### config.mk
export PLATFORM = asap7
export DESIGN_NAME = fix_tag_extractor
export DESIGN_NICKNAME = d
export VERILOG_FILES = /design/src/rtl/fix_pkg.sv /design/src/rtl/fix_dec_accum.sv /design/src/rtl/fix_tag_extractor.sv
export SDC_FILE = /design/constraint.sdc
export NUM_CORES = 1
export LEC_CHECK = 0
export ABC_AREA = 0
export BUFFER_PORTS_ARGS = -buffer_cell BUFx4_ASAP7_75t_R
export CORE_MARGIN = 1
export CORE_UTILIZATION = 34
export CORNER = WC
export CTS_CLUSTER_DIAMETER = 25
export CTS_CLUSTER_SIZE = 24
export DETAILED_ROUTE_END_ITERATION = 10
export PLACE_DENSITY_LB_ADDON = 0.25
export SLEW_MARGIN = 30
export SYNTH_ARGS = -nofsm -noshare
export SYNTH_HDL_FRONTEND = slang
export SYNTH_SLANG_ARGS = --single-unit
### constraint.sdc
# times in ps, capacitances in fF
create_clock -name clk -period 1460 [get_ports clk]
set_input_delay 365 -clock clk [delete_from_list [all_inputs] [get_ports clk]]
set_output_delay 365 -clock clk [all_outputs]
set_load 5 [all_outputs]
### src/rtl/fix_pkg.sv
// Shared constants, FSM state enum and descriptor layout for the FIX tag extractor.
package fix_pkg;

    localparam logic [7:0] FIX_SOH     = 8'h01;
    localparam logic [7:0] FIX_EQ      = 8'h3D;
    localparam logic [7:0] FIX_MAX_LEN = 8'hFF;

    typedef enum logic [1:0] {
        S_TAG  = 2'd0,
        S_VAL  = 2'd1,
        S_PUSH = 2'd2,
        S_SKIP = 2'd3
    } fix_state_e;

    typedef struct packed {
        logic [7:0]  len;
        logic [23:0] tag;
    } fix_desc_t;

    function automatic logic is_digit(input logic [7:0] b);
        return (b >= 8'h30) && (b <= 8'h39);
    endfunction

endpackage

### src/rtl/fix_dec_accum.sv
// One decimal accumulation step: acc*10 + digit, with overflow taken from the
// full-width intermediate so a wrapped result can never look legal.
module fix_dec_accum #(
    parameter int TAG_WIDTH = 24
) (
    input  logic [TAG_WIDTH-1:0] acc,
    input  logic [3:0]           digit,
    output logic [TAG_WIDTH-1:0] acc_next,
    output logic                 ovf
);

    logic [TAG_WIDTH+3:0] prod;

    assign prod     = {4'b0, acc} * (TAG_WIDTH+4)'(10) + {{TAG_WIDTH{1'b0}}, digit};
    assign acc_next = prod[TAG_WIDTH-1:0];
    assign ovf      = |prod[TAG_WIDTH+3:TAG_WIDTH];

endmodule

### src/rtl/fix_tag_extractor.sv
// FIX byte stream -> {len, tag} descriptors pushed into the tag FIFO.
// Define FIX_ERR_CNT_EN to add the saturating err_cnt_o counter.
module fix_tag_extractor
    import fix_pkg::*;
#(
    parameter int DATA_WIDTH = 32,
    parameter int TAG_WIDTH  = 24
) (
    input  logic                  clk,
    input  logic                  rst,
    input  logic [7:0]            byte_i,
    input  logic                  byte_valid_i,
    output logic                  byte_ready_o,
    input  logic                  full_i,
    output logic                  wr_cs_o,
    output logic                  wr_en_o,
    output logic [DATA_WIDTH-1:0] data_o,
    output logic                  err_o
`ifdef FIX_ERR_CNT_EN
    ,
    output logic [15:0]           err_cnt_o
`endif
);

    localparam int LEN_WIDTH = DATA_WIDTH - TAG_WIDTH;

    fix_state_e           state;
    logic [TAG_WIDTH-1:0] tag_acc;
    logic [LEN_WIDTH-1:0] len_acc;
    logic [3:0]           dig_cnt;
    logic [TAG_WIDTH-1:0] tag_next;
    logic                 tag_ovf;

    fix_dec_accum #(.TAG_WIDTH(TAG_WIDTH)) u_accum (
        .acc      (tag_acc),
        .digit    (byte_i[3:0]),
        .acc_next (tag_next),
        .ovf      (tag_ovf)
    );

    assign byte_ready_o = (state != S_PUSH);
    assign wr_cs_o      = (state == S_PUSH) && !full_i;
    assign wr_en_o      = wr_cs_o;

    always_ff @(posedge clk or posedge rst) begin
        if (rst) begin
            state   <= S_TAG;
            tag_acc <= '0;
            len_acc <= '0;
            dig_cnt <= '0;
            data_o  <= '0;
            err_o   <= 1'b0;
        end else begin
            err_o <= 1'b0;
            case (state)
                S_TAG: if (byte_valid_i) begin
                    if (is_digit(byte_i)) begin
                        if (tag_ovf) begin
                            err_o <= 1'b1;
                            state <= S_SKIP;
                        end else begin
                            tag_acc <= tag_next;
                            if (dig_cnt != '1) dig_cnt <= dig_cnt + 4'd1;
                        end
                    end else if (byte_i == FIX_EQ) begin
                        if (dig_cnt == '0) begin
                            err_o <= 1'b1;
                            state <= S_SKIP;
                        end else begin
                            len_acc <= '0;
                            state   <= S_VAL;
                        end
                    end else if (byte_i == FIX_SOH) begin
                        // bare SOH with no digits is an empty field, not an error
                        if (dig_cnt != '0) begin
                            err_o <= 1'b1;
                            state <= S_SKIP;
                        end
                    end else begin
                        err_o <= 1'b1;
                        state <= S_SKIP;
                    end
                end
                S_VAL: if (byte_valid_i) begin
                    if (byte_i == FIX_SOH) begin
                        data_o <= {len_acc, tag_acc};
                        state  <= S_PUSH;
                    end else if (len_acc != '1) begin
                        len_acc <= len_acc + 1'b1;
                    end
                end
                S_PUSH: if (!full_i) begin
                    tag_acc <= '0;
                    dig_cnt <= '0;
                    state   <= S_TAG;
                end
                S_SKIP: if (byte_valid_i && byte_i == FIX_SOH) begin
                    tag_acc <= '0;
                    len_acc <= '0;
                    dig_cnt <= '0;
                    state   <= S_TAG;
                end
                default: state <= S_TAG;
            endcase
        end
    end

`ifdef FIX_ERR_CNT_EN
    always_ff @(posedge clk or posedge rst) begin
        if (rst)                           err_cnt_o <= '0;
        else if (err_o && err_cnt_o != '1) err_cnt_o <= err_cnt_o + 16'd1;
    end
`endif

endmodule
==> results.md, run 1 <==
- Clock latency on the worst-skew pair, taken at its later pin, is 98 ps.
- For this run, the register share of the synthesized area comes to 0.251.
- The headroom to the max-slew limit is 0.341.
- The worst-margin pin slew is about 210 ps.
- Across the run, the number of max-cap violations was 0.
- The setup path with the least slack is of type in -> reg.
- TritonCTS built the clock tree.
- The finished cells cover 120 um2.
- 0 antenna diodes ended up in the layout.
- The path with the worst hold slack has its endpoint at data_o[25]$_DFFE_PP0P_.
- For the worst setup path, the data required time is around 1500 ps.
- The count of endpoints failing setup in the final report is 0.
- The wire length per cell after detailed routing is 2.25 um.
- In the finished design, the share of the clock period the worst path needs comes to 0.766.
- The worst register-to-register path begins at tag_acc[0]$_DFFE_PP0P_.
- The number of buffers on the longest clock path is 2.
- In the post-synthesis netlist, the biggest area contributors are DFFASRHQNx1, AO21x1, XNOR2x2.
- The most used flip-flop cell after synthesis is DFFASRHQNx1.
- The fraction of layout cells with a size suffix above 1 is 0.379.
- The via count of the first global-routing pass is 7296.
- The post-route worst setup slack is around 340 ps.
- The worst register-to-register path ends at state[1]$_DFFE_PP0P_.
- Cell internal power was estimated by the tool at 0.0000943 W.
- The share of total power dissipated in combinational logic is 0.535.
- The final design utilization is 0.385.
- The analysis attributes to cell leakage a power of 1600 nW.
- The net switching component of the power is 0.0000812 W.
- The number of max-slew violations in the final report was 0.
- Port buffering added 47 buffers.
- The aggregate negative setup slack is 0 ps.
- Power comes to 0.000177 W.
- STA classifies the critical path startpoint as an input port.
- The area of the mapped netlist is 107 um2.
- The core area is slightly above 300 um2.
- The total routed wirelength is 2480 um.
- The source of the worst hold timing path is data_o[25]$_DFFE_PP0P_.
- The first-pass detailed-route iteration total is 4.
- For this run, the number of Yosys warnings is 1.
- Before CTS, the worst setup slack after placement is 243 ps.
- Dividing total power by cell area gives a power density of 1480 nW/um2.
- The post-detailed-placement half-perimeter wirelength is 1860 um.
- The run finished with clean final reports.
- The number of cells traversed by the worst hold path is 1.
- The leading area contributor after synthesis is DFFASRHQNx1.
- In this run, post-CTS repair resized a total of 0 instances.
- The type of the tightest min-delay check is reg -> reg.
- The remaining global-route overflow is 0.
- The maximum ir drop on the vdd rail is 0.000517 V.
- After technology mapping, the gate count stands at about 870.
- The number of design rule violations left after detail routing is 0.
- The clock tree skew after final layout is 7.52 ps.
- The first routing iteration left around 180 violations.
- The post-CTS clock slew at the launch and capture registers of the worst setup and hold paths is 44 ps.
- The total global routing track utilization is 0.0766.
- The critical path data arrival time is 1188 ps.
- Setup slack on the worst reg-to-reg path comes out at between 300 and 400 ps.
- The launching element of the worst setup path is byte_i[1].
- Of the total power, registers draw 0.285.
- The clock network fraction of total power is 0.180.
- Of all nets on the critical path, the largest fanout is 30.
- The placer's final routability congestion estimate is 0.559.
- The maximum number of pins on one net before global-route repair is 31.
- The placed instance area is 116 um2.
- The horizontal die dimension is 19.8 um.
- The worst path needs roughly 1100 ps of the cycle, external delays included.
- The share of async-settable or async-resettable flops after synthesis is 1.00.
- The initial utilization of the core area, before any placement, comes to 0.346.
- The number of sinks on the clock net is 71.
- The count of cell types in the netlist is 49.
- The top cell types in the final layout, fill and taps aside, are INVx1, AO21x1, DFFASRHQNx1, TIEHIx1, AND2x2.
- Of the post-synthesis cell area, the dominant cell type holds 0.251.
- The count of H-tree levels built during CTS is 3.
- The count of hold-fix buffers inserted at cts is 0.
- The area growth from synthesis to layout is 11.5%.
- The most common cell after layout, fill and taps aside is INVx1.
- The worst setup path is captured at a flop.
- The final layout contains ~1000 nets.
- The first global-routing pass estimated 3850 um of wire.
- Counting cells, the worst reg-to-reg path comes to 15.
- The number of nets with antenna violations after routing is 0.
- Buffers added to address setup during post-CTS repair amount to 0.
- The filler cells instantiated in the layout total 1609.
- Setup repair after global routing left no endpoint under its margin.
- Pin placement for this block handled 48 I/O pins.
- The die outline area is 391 um2.
- The fraction of power spent switching nets is 0.459.
- In this run, CTS created clock tree buffers numbering 9.
- The mean cell area of the mapped netlist is 0.123 um2.
- For this run, the top clock speed supported by timing is 0.894 GHz.
- In the routed layout, each cell is associated on average with a via count of 7.41.
- For this block, the via count after detailed routing is just over 8000.
- The root buffer selected by CTS is BUFx4.
- The row count is 65.
- The register bit total from synthesis is around 70.
- The die outline height is 19.8 um.
- The number of endpoints with negative hold slack in the final report came to 0.
==> how the worst max path moves through the flow <==
stage                                  end  slack (ps)  depth (start not counted)
floorplan           dig_cnt[1]$_DFFE_PP0P_         378                         15
global placement      state[1]$_DFFE_PP0P_         250                         15
detailed placement    state[1]$_DFFE_PP0P_         243                         15
CTS                   state[1]$_DFFE_PP0P_         350                         15
global route          state[1]$_DFFE_PP0P_         323                         15
finish                state[1]$_DFFE_PP0P_         342                         15
==> cells in the mapped netlist (32+ instances only) <==
master / instances
AND2x2: 57
AND3x1: 42
AO21x1: 81
BUFx2: 55
DFFASRHQNx1: 71
INVx1: 88
NAND2x1: 43
OA211x2: 32
OA21x2: 46
OR3x1: 46
XNOR2x2: 33
XOR2x2: 32
==> sequential cells by signal, summed over array words and instances, names as in the netlist <==
register	count
data_o	32
dig_cnt	4
err_o	1
len_acc	8
state	2
tag_acc	24
==> cell families after synthesis <==
logic type                 synth area share
buffers and inverters                0.0840
AOI/OAI and AO/OA                     0.287
and+or+nand+nor                       0.259
xor gates and xnor gates              0.102
DFF                                   0.251
other                              0.000407
adders and majority gates            0.0179
==> per-stage QoR <==
| step | cells | hold slack, ps |
|---|---|---|
| floorplan | 941 | 80.9 |
| global placement | 1064 | 84.7 |
| detailed placement | 1073 | 85.1 |
| CTS | 1089 | 84.8 |
| global route | 1104 | 86.3 |
| finish | 1104 | 83.1 |
==> power by group through the flow <==
| stage | combinational, W | clock (W) | sequential, W |
|---|---|---|---|
| after global routing | 0.0000994 | 0.0000339 | 0.0000511 |
| after global placement | 0.0000900 | 0 | 0.0000531 |
| final | 0.0000948 | 0.0000319 | 0.0000504 |
| after floorplan | 0.0000903 | 0 | 0.0000445 |
| after CTS | 0.0000919 | 0.0000323 | 0.0000520 |
| after detailed placement | 0.0000917 | 0 | 0.0000528 |
==> layout make-up <==
cell class / count / area, um2 / share of cell area
Clock buffer: 9 / 0.919 / 0.00767
Clock inverter: 7 / 1.59 / 0.0133
Inverter: 89 / 3.94 / 0.0329
Multi-Input combinational cell: 646 / 71.4 / 0.596
Sequential cell: 71 / 26.9 / 0.225
Tap cell: 130 / 3.79 / 0.0316
Tie cell: 71 / 3.11 / 0.0259
Timing Repair Buffer: 81 / 8.11 / 0.0677
==> critical path, stage by stage <==
cell and delay [ps]:
BUFx4 32, NAND2x1 20, FAx1 58, AND2x2 54, AO221x1 43, OA211x2 49
AND4x1 59, AND3x4 48, AND5x2 72, AND3x4 48, AND5x2 65, AND5x2 65
BUFx2 92, OA33x2 71, OA211x2 38
==> layer usage <==
metal,wire length [um],global-route usage,share of wire,vias to the layer above
M1,-,-,-,3153
M2,1050,0.186,0.42,4667
M3,1210,0.154,0.49,323
M4,175,0.0183,0.071,41
M5,42,0.0133,0.017,0
M6,0,0,0,0
M7,0,0,0,-
No activity file was read; power rests on OpenSTA's default activity.
==> inputs of run 2 (changes only) <==
clock period = 1145 ps   (was 1460 ps; I/O delays follow)
==> results.md, run 2 (synthesis gave the netlist of run 1 again) <==
- The cell count along the critical path was 15 (unchanged).
- The area growth from synthesis to final layout is 10.5%.
- The die outline height is 19.8 um (unchanged).
- The count of hold-fix buffers inserted at cts was 0 (unchanged).
- The starting density of the core was 0.346 (unchanged).
- Leaving out fill and tap cells, the most frequent cells in the layout are INVx1, AO21x1, DFFASRHQNx1, TIEHIx1, AND2x2.
- The worst-margin pin slew is 214 ps (+3.06 ps).
- data_o holds more flip-flops than any other register.
- Among the stages of the critical path, the cell type that occurs most often is AND5x2.
- The CTS buffer count was 9 (unchanged).
- The number of max-slew violations in the final report is 0 (unchanged).
- The total global routing track utilization came to 0.0754 (-0.00118).
- The number of endpoints with negative hold slack in the final report came to 0 (unchanged).
- The first-pass detailed-route iteration total is 4 (unchanged).
- The leakage power is 1600 nW (-0.11%).
- The net switching component of the power is 0.000101 W (+24%).
- The critical path ends at state[1]$_DFFE_PP0P_.
- The post-detailed-placement half-perimeter wirelength came to 1820 um (-2.1%).
- The number of flip-flops in the largest register was 32 (unchanged).
- The clock latency of the later-clocked register in the worst-skew pair came to 95 ps (-3 ps).
- The clock tree skew after final layout is 6.59 ps (-0.930 ps).
- The horizontal die dimension is 19.8 um (unchanged).
- The placed instance area was 115 um2 (-0.52%).
- The most common cell after layout, fill and taps aside is INVx1.
- The maximum number of pins on one net before global-route repair is 38 (+23%).
- The critical path buffer and inverter count was 2 (unchanged).
- The combinational group share of total power is 0.538 (+0.003).
- The pre-CTS worst setup slack is 61.7 ps (-182 ps).
- The fill cell total of the finished layout is 1570 (-2.4%).
- The critical path data required time is 1211 ps (-319 ps).
- TritonCTS built the clock tree.
- Based on the critical path, the design can be clocked at up to approximately 1.0 GHz.
- The number of placed I/O pins is 48 (unchanged).
- The path class of the tightest hold or removal check is reg -> reg.
- The slowest library cell on the worst path is AND5x2.
- The number of nets with antenna violations after routing is 0 (unchanged).
- STA classifies the critical path endpoint as a flop.
- The placer's final routability congestion estimate is 0.545 (-2.6%).
- The maximum ir drop on the vdd rail was 0.000814 V (+58%).
- The aggregate negative setup slack is 0 ps (unchanged).
- The count of routing violations after the opening detailed-route iteration is 164 (-11%).
- The number of design rule violations left after detail routing is 0 (unchanged).
- The total power after layout is 0.000227 W (+28%).
- The count of H-tree levels built during CTS is 3 (unchanged).
- In the final layout, the registers with the most flip-flops are data_o x32, tag_acc x24, len_acc x8.
- The number of buffers on the longest clock path came to 2 (unchanged).
- The area of all placed cells without fillers came to 119 um2 (-0.89%).
- The wire length on M4 is 153 um (-13%).
- The die outline area came to 391 um2 (unchanged).
- The root buffer selected by CTS is BUFx4.
- Setup repair after global routing left no endpoint under its margin.
- The row count came to 65 (unchanged).
- The run finished with clean final reports.
- The buffers inserted during post-CTS setup optimization is 0 (unchanged).
- The delay of the slowest cell on the worst path is 73 ps (-19 ps).
- The startpoint of the worst-slack reg-to-reg timing path is tag_acc[2]$_DFFE_PP0P_.
- The count of endpoints failing setup in the final report is 0 (unchanged).
- The core area is 311 um2 (unchanged).
- The via count of the first global-routing pass is 7307 (+0.15%).
- Walking the worst path, the cells encountered are BUFx4 -> NAND2x1 -> FAx1 -> AND2x2 -> AO221x1 -> OA211x2 -> AND4x1 -> AND3x4 -> AND5x2 -> AND3x4 -> AND5x2 -> AND5x2 -> BUFx5 -> OA33x2 -> OA211x2.
- The number of I/O port buffers was 47 (unchanged).
- The biggest fanout along the worst timing path is 30 (unchanged).
- For the finished layout, the period the worst path requires is 982 ps.
- The post-cts sizing count is 0 (unchanged).
- The global-route wire length before repair is 3810 um (-1.1%).
- The via count was 8152 (-0.39%).
- The worst flop-to-flop path endpoint is state[1]$_DFFE_PP0P_.
- The worst hold slack is 83.4 ps (+0.292 ps).
- The reg-to-reg setup timing slack is 228 ps (-168 ps).
- The power per unit of standard cell area is 1910 nW/um2 (+29%).
- The wire length per cell after detailed routing is 2.23 um (-0.91%).
- The internal power component is 0.000124 W (+32%).
- The post-CTS clock slew at the launch and capture registers of the worst setup and hold paths came to 40 ps (-4 ps).
- The via count normalized by instance count was 7.40 (-0.21%).
- The final worst-path cycle share is 0.858.
- The post-route worst setup slack is 163 ps (-179 ps).
- The routed length on M3 is 1200 um (-1.1%).
- The number of sinks on the clock net was 71 (unchanged).
- The number of nets in the finished design is 982 (-0.20%).
- The register share of total power came to 0.279 (-0.006).
- The family of cells with the greatest summed delay on the critical path is simple AND/OR/NAND/NOR gates.
- The antenna diode count is 0 (unchanged).
- The critical path class is in -> reg.
- The wire length on M2 is 1060 um (+0.95%).
- The clock network fraction of total power is 0.183 (+0.003).
- The headroom to the max-slew limit is 0.331 (-0.00957).
- The count of max-cap constraint violations was 0 (unchanged).
- The fraction of power spent switching nets is 0.444 (-0.0142).
- The depth of the worst register-to-register path is 12 (-3).
- The fraction of layout cells with a size suffix above 1 is 0.378 (-0.00128).
- The critical path starts at byte_i[1].
- The total routed wirelength is 2450 um (-1.1%).
- The worst setup path is launched from an input port.
- The remaining global-route overflow was 0 (unchanged).
- The critical path data arrival time is 1049 ps (-140 ps).
==> run 2: area by class of cell <==
class | count | area [um2] | share of cell area
clock inverters | 5 | 0.481 | 0.00405
repair buffers | 79 | 7.77 | 0.0654
flip-flops and latches | 71 | 26.9 | 0.227
multi-input cells | 646 | 71.4 | 0.602
clock buffers | 11 | 1.30 | 0.0109
tie cells | 71 | 3.11 | 0.0262
well taps | 130 | 3.79 | 0.0319
inverters | 89 | 3.94 | 0.0332
==> run 2: power groups by stage <==
stage / registers [W] / clock network (W) / logic, W
2_1_floorplan: 0.0000567 / 0 / 0.000115
3_3_place_gp: 0.0000671 / 0 / 0.000116
3_5_place_dp: 0.0000667 / 0 / 0.000117
4_1_cts: 0.0000658 / 0.0000417 / 0.000117
5_1_grt: 0.0000639 / 0.0000435 / 0.000128
6_report: 0.0000632 / 0.0000415 / 0.000122
==> run 2: stage by stage <==
step / instances / utilization
after floorplan: 941 / -
after global placement: 1066 / 0.370
after detailed placement: 1069 / 0.371
after CTS: 1085 / 0.376
after global routing: 1102 / 0.382
final: 1102 / 0.382
==> run 2: worst min-delay path by stage <==
| stage | startpoint | depth (start not counted) | to | slack [ps] |
|---|---|---|---|---|
| after global routing | data_o[29]$_DFFE_PP0P_ | 1 | data_o[29]$_DFFE_PP0P_ | 86 |
| after global placement | len_acc[7]$_DFFE_PP0P_ | 1 | len_acc[7]$_DFFE_PP0P_ | 84 |
| after detailed placement | data_o[25]$_DFFE_PP0P_ | 1 | data_o[25]$_DFFE_PP0P_ | 85 |
| after CTS | data_o[25]$_DFFE_PP0P_ | 1 | data_o[25]$_DFFE_PP0P_ | 85 |
| final | data_o[25]$_DFFE_PP0P_ | 1 | data_o[25]$_DFFE_PP0P_ | 83 |
| after floorplan | data_o[25]$_DFFE_PP0P_ | 1 | data_o[25]$_DFFE_PP0P_ | 81 |
==> run 2: routing by layer <==
metal,share of wire,global-route usage,vias to the layer above
M7,0,0,-
M6,0,0,0
M5,0.016,0.0119,0
M4,0.062,0.0171,42
M3,0.49,0.152,299
M2,0.43,0.184,4666
M1,-,-,3145
==> run 2: worst reg2reg max path, stage by stage (launching register included) <==
cell and delay, ps:
DFFASRHQNx1 166, INVx1 84, OR3x1 60, AO221x1 61, AO22x2 66, AO21x1 57, XNOR2x2 62, AND3x4 48
AND5x2 66, AND5x2 66, BUFx5 57, OA33x2 61, OA211x2 38
==> inputs of run 3 (changes only) <==
ABC_AREA = 1   (was 0)
==> results.md, run 3 <==
- Among all cell types in the netlist, the one instantiated most often is INVx1.
- The remaining global-route overflow came to 0 (unchanged).
- The number of endpoints with negative hold slack in the final report is 0 (unchanged).
- The wire length on M4 is 67 um (-56%).
- Ranked by total cell area, the synthesized netlist is headed by DFFASRHQNx1, NOR2x1, XOR2x2.
- The row count is 62 (-4.6%).
- The highest attainable clock frequency is 1.07 GHz (+5.3%).
- The count of max-cap constraint violations is 0 (unchanged).
- The fraction of layout cells with a size suffix above 1 came to 0.270 (-0.107).
- In the synthesized netlist, the cells that appear most often are INVx1, NOR2x1, NAND2x1.
- The worst-margin pin slew is 202 ps (-11.5 ps).
- The post-cts sizing count is 0 (unchanged).
- The largest registers in the layout are data_o x32, tag_acc x24, len_acc x8.
- The root buffer selected by CTS is BUFx4.
- The critical path data arrival time is 989 ps (-60 ps).
- The routed length on M3 is 876 um (-27%).
- The aggregate negative setup slack is 0 ps (unchanged).
- The total routed wirelength came to 1730 um (-30%).
- The total global routing track utilization is 0.0615 (-0.0139).
- The type of the tightest min-delay check is reg -> reg.
- The die outline height is 18.8 um (-4.8%).
- The first-pass detailed-route iteration total came to 3 (-1).
- The number of nets in the finished design was 905 (-7.8%).
- In the layout the commonest cells are INVx1, NOR2x1, NAND2x1.
- The number of buffers on the longest clock path is 2 (unchanged).
- Setup repair after global routing left no endpoint under its margin.
- The placer's final routability congestion estimate is 0.570 (+4.6%).
- The number of flip-flops in the largest register is 32 (unchanged).
- The share of async-settable or async-resettable flops after synthesis is 1.00 (unchanged).
- The maximum number of pins on one net before global-route repair came to 44 (+16%).
- The wire length per cell after detailed routing is 1.70 um (-24%).
- The clock tree skew after final layout came to 7.27 ps (+0.676 ps).
- The number of sinks on the clock net came to 71 (unchanged).
- The fill cell total of the finished layout is 1481 (-5.7%).
- The run finished with clean final reports.
- The register bit total from synthesis is 71 (unchanged).
- The count of hold-fix buffers inserted at cts is 0 (unchanged).
- The sequential element share of the synthesized area is 0.279 (+0.0289).
- The die outline area is 355 um2 (-9.3%).
- Leaving out fill and tap cells, the most frequent cell in the layout is INVx1.
- The post-CTS clock slew at the launch and capture registers of the worst setup and hold paths came to 34 ps (-6 ps).
- The final critical delay including setup and external delays is 933 ps (-49.0 ps).
- The starting density of the core was 0.343 (-0.00294).
- The number of I/O port buffers came to 47 (unchanged).
- The via count normalized by instance count is 6.00 (-19%).
- The headroom to the max-slew limit is 0.367 (+0.0358).
- The area of the mapped netlist is 96.3 um2 (-10%).
- The instance count of the mapped netlist is 792 (-9.1%).
- The core area is 281 um2 (-9.6%).
- The number of cells traversed by the worst hold path is 1 (unchanged).
- The sequential cell area is 26.9 um2 (unchanged).
- The number of nets with antenna violations after routing is 0 (unchanged).
- The proportion of netlist area held by the largest area contributor is 0.279 (+0.0289).
- The dominant register cell in the synthesized netlist is DFFASRHQNx1.
- STA classifies the critical path startpoint as an input port.
- The via count of the first global-routing pass was 5849 (-20%).
- The number of max-slew violations in the final report is 0 (unchanged).
- The count of H-tree levels built during CTS is 3 (unchanged).
- The depth of the worst register-to-register path is 16 (+4).
- The mean cell area of the mapped netlist is 0.122 um2 (-1.4%).
- The count of cell types in the netlist is 38 (-22%).
- The final worst-path cycle share is 0.815 (-0.0428).
- The area occupied by multi-input gates was 59.6 um2 (-17%).
- The count of routing violations after the opening detailed-route iteration is 130 (-21%).
- The global-route wire length before repair is 2870 um (-25%).
- The CTS tree is built.
- DFFASRHQNx1 takes more of the synthesized area than any other cell.
- The nature of the critical path endpoint is a flop.
- The most flop-heavy register is data_o.
- The via count is 6109 (-25%).
- The horizontal die dimension is 18.8 um (-4.8%).
- The post-detailed-placement half-perimeter wirelength is 1400 um (-23%).
- The number of placed I/O pins is 48 (unchanged).
- Relative to the synthesized area, the layout overhead comes to 11.0%.
- The antenna diode count is 0 (unchanged).
- The clock latency of the later-clocked register in the worst-skew pair was 94 ps (about the same).
- The critical path class is in -> reg.
- The yosys synthesis warning count came to 1 (unchanged).
- The biggest fanout along the worst timing path is 26 (-13%).
- The CTS buffer count came to 9 (unchanged).
- The buffers inserted during post-CTS setup optimization was 0 (unchanged).
- The critical path data required time was 1201 ps (-11 ps).
- The number of design rule violations left after detail routing was 0 (unchanged).
- The wire length on M2 came to 770 um (-28%).
- The count of endpoints failing setup in the final report is 0 (unchanged).
==> run 3: per-stage QoR <==
| step | setup slack, ps | hold WS (ps) | area, um2 | cells | util |
|---|---|---|---|---|---|
| floorplan | 232 | 89.5 | 99.4 | 862 | - |
| global placement | 124 | 95.1 | 104 | 999 | 0.371 |
| detailed placement | 115 | 95.6 | 105 | 1001 | 0.372 |
| CTS | 216 | 94.6 | 107 | 1017 | 0.379 |
| global route | 180 | 97.0 | 107 | 1019 | 0.380 |
| finish | 212 | 93.4 | 107 | 1019 | 0.380 |
==> run 3: kinds of logic (layout without fill, tap and decap cells) <==
kind of cell	after synthesis	after routing	synth area share
AOI/OAI and AO/OA	168	168	0.187
xor gates and xnor gates	65	65	0.109
adders and majority gates	4	4	0.00772
buffers and inverters	172	205	0.102
DFF	71	71	0.279
other	1	71	0.000454
and+or+nand+nor	311	311	0.315
==> run 3: area by class of cell <==
type | instances | area share
Tie cell | 71 | 0.0290
Clock inverter | 3 | 0.00259
Timing Repair Buffer | 56 | 0.0552
Sequential cell | 71 | 0.252
Multi-Input combinational cell | 548 | 0.557
Clock buffer | 13 | 0.0154
Tap cell | 124 | 0.0338
Inverter | 133 | 0.0550
==> run 3: worst max-delay path, cell delays in order <==
cell and delay (ps):
BUFx4 38, NAND2x1 29, FAx1 40, MAJx2 57, NAND2x1 26, NOR2x1 36, NAND2x1 37, NOR2x1 31
NAND2x2 29, NOR3x1 44, NAND3x2 33, NOR3x1 33, NAND3x1 28, OAI21x1 20, AOI21x1 77, BUFx6f 91
NAND2x2 24, OAI21x1 15
==> run 3: metal layers <==
| metal | GRT usage | part of all wire |
|---|---|---|
| M7 | 0 | 0 |
| M6 | 0 | 0 |
| M5 | 0.00764 | 0.0092 |
| M4 | 0.0166 | 0.039 |
| M3 | 0.129 | 0.51 |
| M2 | 0.144 | 0.45 |
==> run 3: final timing paths <==
path / start / end / slack [ps]
min in group asynchronous: rst / data_o[26]$_DFFE_PP0P_ / 246
max: byte_i[1] / tag_acc[1]$_DFFE_PP0P_ / 212
min: dig_cnt[3]$_DFFE_PP0P_ / dig_cnt[3]$_DFFE_PP0P_ / 93
max in group asynchronous: rst / data_o[0]$_DFFE_PP0P_ / 668
min reg2reg: dig_cnt[3]$_DFFE_PP0P_ / dig_cnt[3]$_DFFE_PP0P_ / 93
max reg2reg: tag_acc[19]$_DFFE_PP0P_ / tag_acc[1]$_DFFE_PP0P_ / 243
Power of run 3 is left out: the tool's default activity adds up to more than one toggle a clock period on the data nets, which glitch-free logic cannot reach.
